## config.mk

```make
export PLATFORM = asap7
export DESIGN_NAME = imm_ext_pipe_flat
export DESIGN_NICKNAME = d
export VERILOG_FILES = /design/src/rtl/imm_ext_pipe_if.sv /design/src/rtl/imm_ext_pipe.sv /design/src/flat_wrapper.sv
export SDC_FILE = /design/constraint.sdc
export NUM_CORES = 1
export LEC_CHECK = 0
export ABC_AREA = 1
export BUFFER_PORTS_ARGS = -buffer_cell BUFx2_ASAP7_75t_R
export CAP_MARGIN = 20
export CORE_ASPECT_RATIO = 0.6
export CORE_MARGIN = 1
export CORE_UTILIZATION = 60
export CORNER = BC
export CTS_CLUSTER_DIAMETER = 25
export CTS_CLUSTER_SIZE = 20
export DETAILED_ROUTE_END_ITERATION = 8
export PLACE_DENSITY = 0.89
export SYNTH_ARGS = -nofsm -noshare
export SYNTH_HDL_FRONTEND = slang
export SYNTH_SLANG_ARGS = --single-unit
```

## constraint.sdc

```tcl
# times in ps, capacitances in fF
create_clock -name clk -period 465 [get_ports clk]
set_clock_uncertainty 5 [all_clocks]
set_input_delay 69.75 -clock clk [delete_from_list [all_inputs] [get_ports clk]]
set_output_delay 69.75 -clock clk [all_outputs]
set_load 5 [all_outputs]
```

## src/rtl/imm_ext_pipe_if.sv

```systemverilog
// ---------------------------------------------------------------------------
// imm_ext_pipe_if
// Handshake bundle between decode (master) and the immediate-extension unit
// (slave).
//
// Parameters:
//   IN_W   immediate field width
//   OUT_W  extended operand width
//
// Signals:
//   in_valid / in_ready    input beat handshake
//   in_imm                 immediate field (IN_W bits)
//   in_mode                00 zero, 01 sign, 10 ones, 11 upper
//   in_pfx                 beat is a prefix load (produces no output)
//   out_valid / out_ready  output handshake
//   out_data               extended operand (OUT_W bits)
//   out_pfx_used           out_data was built from a held prefix
// ---------------------------------------------------------------------------
interface imm_ext_pipe_if #(
  parameter int IN_W  = 7,
  parameter int OUT_W = 16
);

  logic             in_valid;
  logic             in_ready;
  logic [IN_W-1:0]  in_imm;
  logic [1:0]       in_mode;
  logic             in_pfx;
  logic             out_valid;
  logic             out_ready;
  logic [OUT_W-1:0] out_data;
  logic             out_pfx_used;

  // Decode side: issues beats and consumes operands.
  modport master (
    output in_valid,
    output in_imm,
    output in_mode,
    output in_pfx,
    output out_ready,
    input  in_ready,
    input  out_valid,
    input  out_data,
    input  out_pfx_used
  );

  // Extension unit side.
  modport slave (
    input  in_valid,
    input  in_imm,
    input  in_mode,
    input  in_pfx,
    input  out_ready,
    output in_ready,
    output out_valid,
    output out_data,
    output out_pfx_used
  );

endinterface

```

## src/rtl/imm_ext_pipe.sv

```systemverilog
// ---------------------------------------------------------------------------
// imm_ext_pipe
// Pipelined immediate-extension unit. Extends IN_W-bit immediates to OUT_W
// bits in one of four modes, or concatenates them under a previously loaded
// prefix. One registered output stage with valid/ready on both sides.
//
// Parameters:
//   IN_W   immediate width (1 .. OUT_W-1)
//   OUT_W  operand width
//
// Ports:
//   clk        rising-edge clock
//   rst_n      asynchronous active-low reset
//   flush      synchronous discard of held prefix and output register
//   bus        imm_ext_pipe_if slave modport (handshake, data, mode)
//   ext_count  [IMMEXT_STATS_EN only] saturating count of non-prefix beats
//   pfx_count  [IMMEXT_STATS_EN only] saturating count of prefix-built outputs
//
// Optional feature macro: IMMEXT_STATS_EN adds the two statistics counters
// and their output ports. Without it the unit is otherwise identical.
// ---------------------------------------------------------------------------
module imm_ext_pipe #(
  parameter int IN_W  = 7,
  parameter int OUT_W = 16
) (
  input  logic            clk,
  input  logic            rst_n,
  input  logic            flush,
  imm_ext_pipe_if.slave   bus
`ifdef IMMEXT_STATS_EN
  ,
  output logic [15:0]     ext_count,
  output logic [15:0]     pfx_count
`endif
);

  localparam int PFX_W = OUT_W - IN_W;

  typedef enum logic [0:0] {
    IDLE     = 1'b0,
    PFX_HELD = 1'b1
  } state_t;

  // Mode-based extension used when no prefix is held.
  function automatic logic [OUT_W-1:0] extend_imm(
    input logic [IN_W-1:0] imm,
    input logic [1:0]      mode
  );
    logic [OUT_W-1:0] res;
    case (mode)
      2'b00:   res = {{PFX_W{1'b0}}, imm};
      2'b01:   res = {{PFX_W{imm[IN_W-1]}}, imm};
      2'b10:   res = {{PFX_W{1'b1}}, imm};
      2'b11:   res = {imm, {PFX_W{1'b0}}};
      default: res = {OUT_W{1'b0}};
    endcase
    return res;
  endfunction

  // Fit an immediate into the prefix register: zero-extend when the
  // immediate is narrower, keep the low PFX_W bits when it is wider.
  // Widening to OUT_W first covers both cases since PFX_W < OUT_W.
  function automatic logic [PFX_W-1:0] fit_prefix(
    input logic [IN_W-1:0] imm
  );
    logic [OUT_W-1:0] wide;
    wide = OUT_W'(imm);
    return wide[PFX_W-1:0];
  endfunction

  state_t            state_r;
  state_t            state_nxt_s;
  logic [PFX_W-1:0]  pfx_r;
  logic [PFX_W-1:0]  pfx_nxt_s;
  logic              out_valid_r;
  logic              out_valid_nxt_s;
  logic [OUT_W-1:0]  out_data_r;
  logic [OUT_W-1:0]  out_data_nxt_s;
  logic              out_pfx_used_r;
  logic              out_pfx_used_nxt_s;
  logic [OUT_W-1:0]  ext_data_s;
  logic              ext_used_s;

  logic              in_ready_s;
  logic              accept_s;
  logic              pfx_load_s;
  logic              data_load_s;

  // A flush cycle still reports in_ready normally, but the beat is dropped,
  // so acceptance is masked with flush rather than in_ready.
  assign in_ready_s  = !out_valid_r || bus.out_ready;
  assign accept_s    = bus.in_valid && in_ready_s && !flush;
  assign pfx_load_s  = accept_s && bus.in_pfx;
  assign data_load_s = accept_s && !bus.in_pfx;

  assign bus.in_ready     = in_ready_s;
  assign bus.out_valid    = out_valid_r;
  assign bus.out_data     = out_data_r;
  assign bus.out_pfx_used = out_pfx_used_r;

  // FSM state register.
  always_ff @(posedge clk or negedge rst_n) begin
    if (!rst_n) begin
      state_r <= IDLE;
    end else begin
      state_r <= state_nxt_s;
    end
  end

  // FSM next-state logic: prefix beats enter/stay in PFX_HELD, a data beat
  // consumes the prefix, flush always returns to IDLE.
  always_comb begin
    state_nxt_s = state_r;
    if (flush) begin
      state_nxt_s = IDLE;
    end else if (pfx_load_s) begin
      state_nxt_s = PFX_HELD;
    end else if (data_load_s) begin
      state_nxt_s = IDLE;
    end else begin
      state_nxt_s = state_r;
    end
  end

  // FSM output logic: operand formed for the current state.
  always_comb begin
    ext_data_s = {OUT_W{1'b0}};
    ext_used_s = 1'b0;
    case (state_r)
      IDLE: begin
        ext_data_s = extend_imm(bus.in_imm, bus.in_mode);
        ext_used_s = 1'b0;
      end
      PFX_HELD: begin
        // Mode is ignored when a prefix supplies the upper bits.
        ext_data_s = {pfx_r, bus.in_imm};
        ext_used_s = 1'b1;
      end
      default: begin
        ext_data_s = {OUT_W{1'b0}};
        ext_used_s = 1'b0;
      end
    endcase
  end

  // Next values for the prefix and output registers.
  always_comb begin
    pfx_nxt_s          = pfx_r;
    out_valid_nxt_s    = out_valid_r;
    out_data_nxt_s     = out_data_r;
    out_pfx_used_nxt_s = out_pfx_used_r;
    if (flush) begin
      pfx_nxt_s       = {PFX_W{1'b0}};
      out_valid_nxt_s = 1'b0;
    end else begin
      if (pfx_load_s) begin
        pfx_nxt_s = fit_prefix(bus.in_imm);
      end else begin
        pfx_nxt_s = pfx_r;
      end
      if (data_load_s) begin
        out_valid_nxt_s    = 1'b1;
        out_data_nxt_s     = ext_data_s;
        out_pfx_used_nxt_s = ext_used_s;
      end else if (bus.out_ready) begin
        // Consumer took the operand and nothing replaced it.
        out_valid_nxt_s = 1'b0;
      end else begin
        out_valid_nxt_s = out_valid_r;
      end
    end
  end

  // Prefix and output registers.
  always_ff @(posedge clk or negedge rst_n) begin
    if (!rst_n) begin
      pfx_r          <= {PFX_W{1'b0}};
      out_valid_r    <= 1'b0;
      out_data_r     <= {OUT_W{1'b0}};
      out_pfx_used_r <= 1'b0;
    end else begin
      pfx_r          <= pfx_nxt_s;
      out_valid_r    <= out_valid_nxt_s;
      out_data_r     <= out_data_nxt_s;
      out_pfx_used_r <= out_pfx_used_nxt_s;
    end
  end

`ifdef IMMEXT_STATS_EN
  logic [15:0] ext_count_r;
  logic [15:0] pfx_count_r;

  // Saturating statistics counters; flush does not touch them.
  always_ff @(posedge clk or negedge rst_n) begin
    if (!rst_n) begin
      ext_count_r <= 16'h0000;
      pfx_count_r <= 16'h0000;
    end else begin
      if (data_load_s && (ext_count_r != 16'hFFFF)) begin
        ext_count_r <= ext_count_r + 16'h0001;
      end else begin
        ext_count_r <= ext_count_r;
      end
      if (data_load_s && ext_used_s && (pfx_count_r != 16'hFFFF)) begin
        pfx_count_r <= pfx_count_r + 16'h0001;
      end else begin
        pfx_count_r <= pfx_count_r;
      end
    end
  end

  assign ext_count = ext_count_r;
  assign pfx_count = pfx_count_r;
`endif

endmodule

```

## src/flat_wrapper.sv

```systemverilog
// flat-port wrapper written by rule: the top's interface ports become plain ports
module imm_ext_pipe_flat 
#(
  parameter int IN_W  = 7,
  parameter int OUT_W = 16
)
  (clk, rst_n, flush, bus_in_valid, bus_in_imm, bus_in_mode, bus_in_pfx, bus_out_ready, bus_in_ready, bus_out_valid, bus_out_data, bus_out_pfx_used);
  imm_ext_pipe_if #(.IN_W(IN_W), .OUT_W(OUT_W)) bus_i ();
  input  logic clk;
  input  logic rst_n;
  input  logic flush;
  input wire logic [$bits(bus_i.in_valid)-1:0] bus_in_valid;
  input wire logic [$bits(bus_i.in_imm)-1:0] bus_in_imm;
  input wire logic [$bits(bus_i.in_mode)-1:0] bus_in_mode;
  input wire logic [$bits(bus_i.in_pfx)-1:0] bus_in_pfx;
  input wire logic [$bits(bus_i.out_ready)-1:0] bus_out_ready;
  output wire logic [$bits(bus_i.in_ready)-1:0] bus_in_ready;
  output wire logic [$bits(bus_i.out_valid)-1:0] bus_out_valid;
  output wire logic [$bits(bus_i.out_data)-1:0] bus_out_data;
  output wire logic [$bits(bus_i.out_pfx_used)-1:0] bus_out_pfx_used;
  assign bus_i.in_valid = bus_in_valid;
  assign bus_i.in_imm = bus_in_imm;
  assign bus_i.in_mode = bus_in_mode;
  assign bus_i.in_pfx = bus_in_pfx;
  assign bus_i.out_ready = bus_out_ready;
  assign bus_in_ready = bus_i.in_ready;
  assign bus_out_valid = bus_i.out_valid;
  assign bus_out_data = bus_i.out_data;
  assign bus_out_pfx_used = bus_i.out_pfx_used;
  imm_ext_pipe #(.IN_W(IN_W), .OUT_W(OUT_W)) u_core (.clk(clk), .rst_n(rst_n), .flush(flush), .bus(bus_i));
endmodule
```

* After elaboration in Yosys (flattened, before gate mapping)
Index checks and enable logic that the tools add are counted.
Word-level totals: output and inout bits 19, bits in latches 0, logic and storage cells 34, register bits after elaboration 28, memories kept 0, memory bits (writable) 0, bits in read-only memories 0
Cells by class: divide/modulo/power cells 0, $lt $le $gt $ge 0, bitwise gates (word level) 2, $mul 0, add/sub/neg operators 0, reductions and logical operators 13, equality and inequality tests 3, mux-type cells 11, shift operators 0
Operators by type and width (number):
- $pmux 16 s4 | 1
- $pmux 16 s2 | 1
- $mux 9 | 2
- $mux 1 | 6
- $reduce_bool 3->1 | 2
- $eq 2x2->1 const B | 2
- $logic_and 1x1->1 | 4
- $logic_not 1->1 | 3
- $eq 2x1->1 const B | 1
- $logic_not 2->1 | 1
- $not 1->1 | 2
- $pmux 1 s2 | 1
- $reduce_and 2->1 | 1
- $reduce_bool 2->1 | 1
- $logic_or 1x1->1 | 1

* Longest topological paths before layout
word-level depth 8, depth in mapped cells 7, gate-level depth less buffers 5

* Worst setup path before layout
No wires, ideal clock.
path type input-to-reg, start input port bus_in_mode[0], end register u_core.out_data_r[2] (netlist: u_core.bus.out_data[2]), arrival time 158.3 ps, stages on the path 6, setup time 15.3 ps, slack 286.5 ps, path buffers 2, path through BUFx2 NAND3x1 BUFx3 AND2x2 NAND2x1 OAI21x1
Between the ends: cells in the longest elaborated chain, start to end 3
Ends and longest elaborated chain:
- from (decl) | RTL line flat_wrapper.sv:14 | input wire logic [$bits(bus_i.in_mode)-1:0] bus_in_mode;
- $eq 2x2->1 (tied with other cells) | RTL line imm_ext_pipe.sv:50 | case (mode)
- $pmux 16 s4 (*) | RTL line imm_ext_pipe.sv:50
- $pmux 16 s2 (*) | RTL line imm_ext_pipe.sv:129 | case (state_r)
- to (signal assigned) | RTL line imm_ext_pipe.sv:179 | out_data_r <= {OUT_W{1'b0}};
- to (signal assigned) | RTL line imm_ext_pipe.sv:184 | out_data_r <= out_data_nxt_s;
- to (decl) | RTL line imm_ext_pipe.sv:77 | logic [OUT_W-1:0] out_data_r;
Every way passes the cells marked *; elsewhere a longest branch is shown, timed or not. A chain may end at the register's enable or synchronous reset.

* Final worst setup path
start register u_core.out_valid_r (netlist: u_core.bus.out_valid), end register u_core.out_data_r[4] (netlist: u_core.bus.out_data[4])
Between the ends: cells in the longest elaborated chain, start to end 6
Ends and longest elaborated chain:
- from (decl) | RTL line imm_ext_pipe.sv:75 | logic out_valid_r;
- from (signal assigned) | RTL line imm_ext_pipe.sv:183 | out_valid_r <= out_valid_nxt_s;
- $logic_not 1->1 | RTL line imm_ext_pipe.sv:91 | assign in_ready_s = !out_valid_r || bus.out_ready;
- $logic_or 1x1->1 | RTL line imm_ext_pipe.sv:91
- $logic_and 1x1->1 (2 in a row) | RTL line imm_ext_pipe.sv:92 | assign accept_s = bus.in_valid && in_ready_s && !flush;
- $logic_and 1x1->1 | RTL line imm_ext_pipe.sv:94 | assign data_load_s = accept_s && !bus.in_pfx;
- $reduce_and 2->1 (no line)
Every way passes these cells.

==> impl_metrics.toml <==
[run_status]
outcome = "completed"

[clock_tree]
cts-root-buf = "BUFx2"
cts_setup_buffers = 0
path_clk_slew_ps = 29
cts-buffers-inserted = 3
cts.repair.resized = 0
hold_buffers = 0
cts_tree = "done"
clockBufferDepth = 2
cts_htree_levels = 1
clk_latency_ps = 36
clock-sinks = 26

[route]
wl_m4_um = 35
drt_wl_total_um = 366
post_drt_wl_per_cell_um = 1.41
routed_via_density = 5.78
ant_nets = 0
drc = 0
wirelength_m2_um = 137
first_iter_violations = 13
drt-pass1-iter-count = 2
vias = 1498
wl_m3_um = 174

[timing]
min_period_ps = 257
rsz0062_at_grt = "false"
worst_pin_slew_ps = 198
finalMaxSlewViolations = 0
setup_viol = 0
fin_crit_sh = 0.553
hold_violations = 0
final.setup.tns_ps = 0
holdWs_ps = 33.4
slew_headroom = 0.383
fmax_mhz = 3890

[floorplan]
die_area_um2 = 66.8
die_x_um = 9.91
placementRows = 17
start_util = 0.626
ioPinCount = 34
core_area_um2 = 35.9
die_h_um = 6.74

[synthesis]
ys_ff_latch = 26
syn-cell-area_um2 = 22.5
yosysTopAreaCellShare = 0.438
synthCells = 173
ys_seq_area_frac = 0.438
synth_top_area_cell = "DFFASRHQNx1"
yosysUniqueCellTypes = 19
syn_avg_cell_area_um2 = 0.130
synth_area_leaders = "DFFASRHQNx1 (44%), NAND2x1 (17%), OAI21x1 (12%), INVx1 (7.0%), BUFx6f (3.2%)"
synth_warnings = 1

[final_layout]
final_cell_mix = "NAND2x1 (44), INVx1 (36), BUFx2 (36)"
final_layout_size_suffix_gt1_frac = 0.209
area_growth_pct = 16.2
fin_nets = 242
fillers = 190
n_antenna_cell = 0
final_common_cell = "NAND2x1"

[grt]
grtUsageTotal = 0.0736
grt_pass1_vias = 1402
grt_pass1_wl_um = 616
gr-total-overflow = 0
grt_max_degree = 27

[place]
portBuffers = 33
detailed_place_hpwl_um = 296
gp_congestion = 0.501

[critical_path]
cp-end-kind = "flop"
cp-start-kind = "flop"
criticalPathCategory = "flop to flop"
crit_arrival_ps = 283
cp_max_fo = 24
critPathRequiredTime_ps = 491

[power]
power-per-cell-area_nw_per_um2 = 7550
vdd_ir_drop_max_v = 0.00175
p_leak_uw = 0.0116

[worst_hold_path]
hold_class = "flop to flop"

[job]
max_cap_viol_count = 0
-- registers in the layout, summed over array words and instances (netlist names) --
signal	flops
u_core.state_r	1
u_core.pfx_r	7
u_core.bus.out_pfx_used	1
u_core.bus.out_data	16
u_core.bus.out_valid	1
-- critical path, stage by stage (launching register included) --
cell and delay [ps]:
DFFASRHQNx1 54, OAI21x1 40, NOR3x1 93, NAND2x1 36, OAI21x1 12
-- path summary, 6_finish.rpt --
kind	startpoint	endpoint	slack [ps]	depth (start not counted)
max	u_core.bus.out_valid	u_core.bus.out_data[4]	208	4
min	u_core.bus.out_data[3]	u_core.bus.out_data[3]	33	1
max reg2reg	u_core.bus.out_valid	u_core.bus.out_data[4]	208	4
min reg2reg	u_core.bus.out_data[3]	u_core.bus.out_data[3]	33	1
max in group asynchronous	rst_n	u_core.bus.out_data[11]	399	1
min in group asynchronous	rst_n	u_core.bus.out_data[3]	36	1
-- cell families after synthesis --
family / count (synthesis) / synth area share
compound gates: 29 / 0.148
buf+inv: 46 / 0.120
flops: 26 / 0.438
other cells: 1 / 0.00194
simple gates: 71 / 0.293
-- area by class of cell --
| type | count | area, um^2 | area share |
|---|---|---|---|
| multi-input combinational | 100 | 9.91 | 0.379 |
| sequential | 26 | 9.86 | 0.377 |
| timing repair buffer | 33 | 2.41 | 0.0920 |
| inverter | 37 | 1.63 | 0.0624 |
| tie | 26 | 1.14 | 0.0435 |
| tap | 34 | 0.991 | 0.0379 |
| clock buffer | 3 | 0.219 | 0.00836 |
-- through the flow --
| stage | utilization | power (uW) | setup WS, ps | instances | instance area [um^2] |
|---|---|---|---|---|---|
| after floorplan | - | 148 | 286 | 198 | 23.6 |
| after global placement | 0.722 | 166 | 196 | 256 | 25.9 |
| after detailed placement | 0.722 | 167 | 189 | 256 | 25.9 |
| after CTS | 0.728 | 199 | 213 | 259 | 26.2 |
| after global routing | 0.728 | 205 | 198 | 259 | 26.2 |
| final | 0.728 | 198 | 208 | 259 | 26.2 |
-- cells in the mapped netlist --
cell	count
NAND2x1	44
INVx1	36
DFFASRHQNx1	26
OAI21x1	23
AND2x2	8
NOR2x1	8
OR4x1	7
BUFx6f	5
BUFx3	3
AO21x1	2
AOI21x1	2
NOR3x1	2
AO22x1	1
BUFx2	1
INVx2	1
NAND3x1	1
NOR2x2	1
OA21x2	1
TIEHIx1	1
-- power by group --
part / internal (uW) / leakage (uW) / switching [uW]
combinational: 27.1 / 0.00861 / 52.2
sequential: 78.4 / 0.00284 / 7.51
clock: 8.89 / 0.000130 / 23.4
total: 114 / 0.0116 / 83.1
-- metal layers --
layer	vias to the layer above	track usage	part of all wire
M1	597	-	-
M2	785	0.167	0.37
M3	90	0.142	0.48
M4	26	0.0278	0.096
M5	0	0.0254	0.052
M6	0	0	0
M7	-	0	0
(Power assumes the default switching activity.)
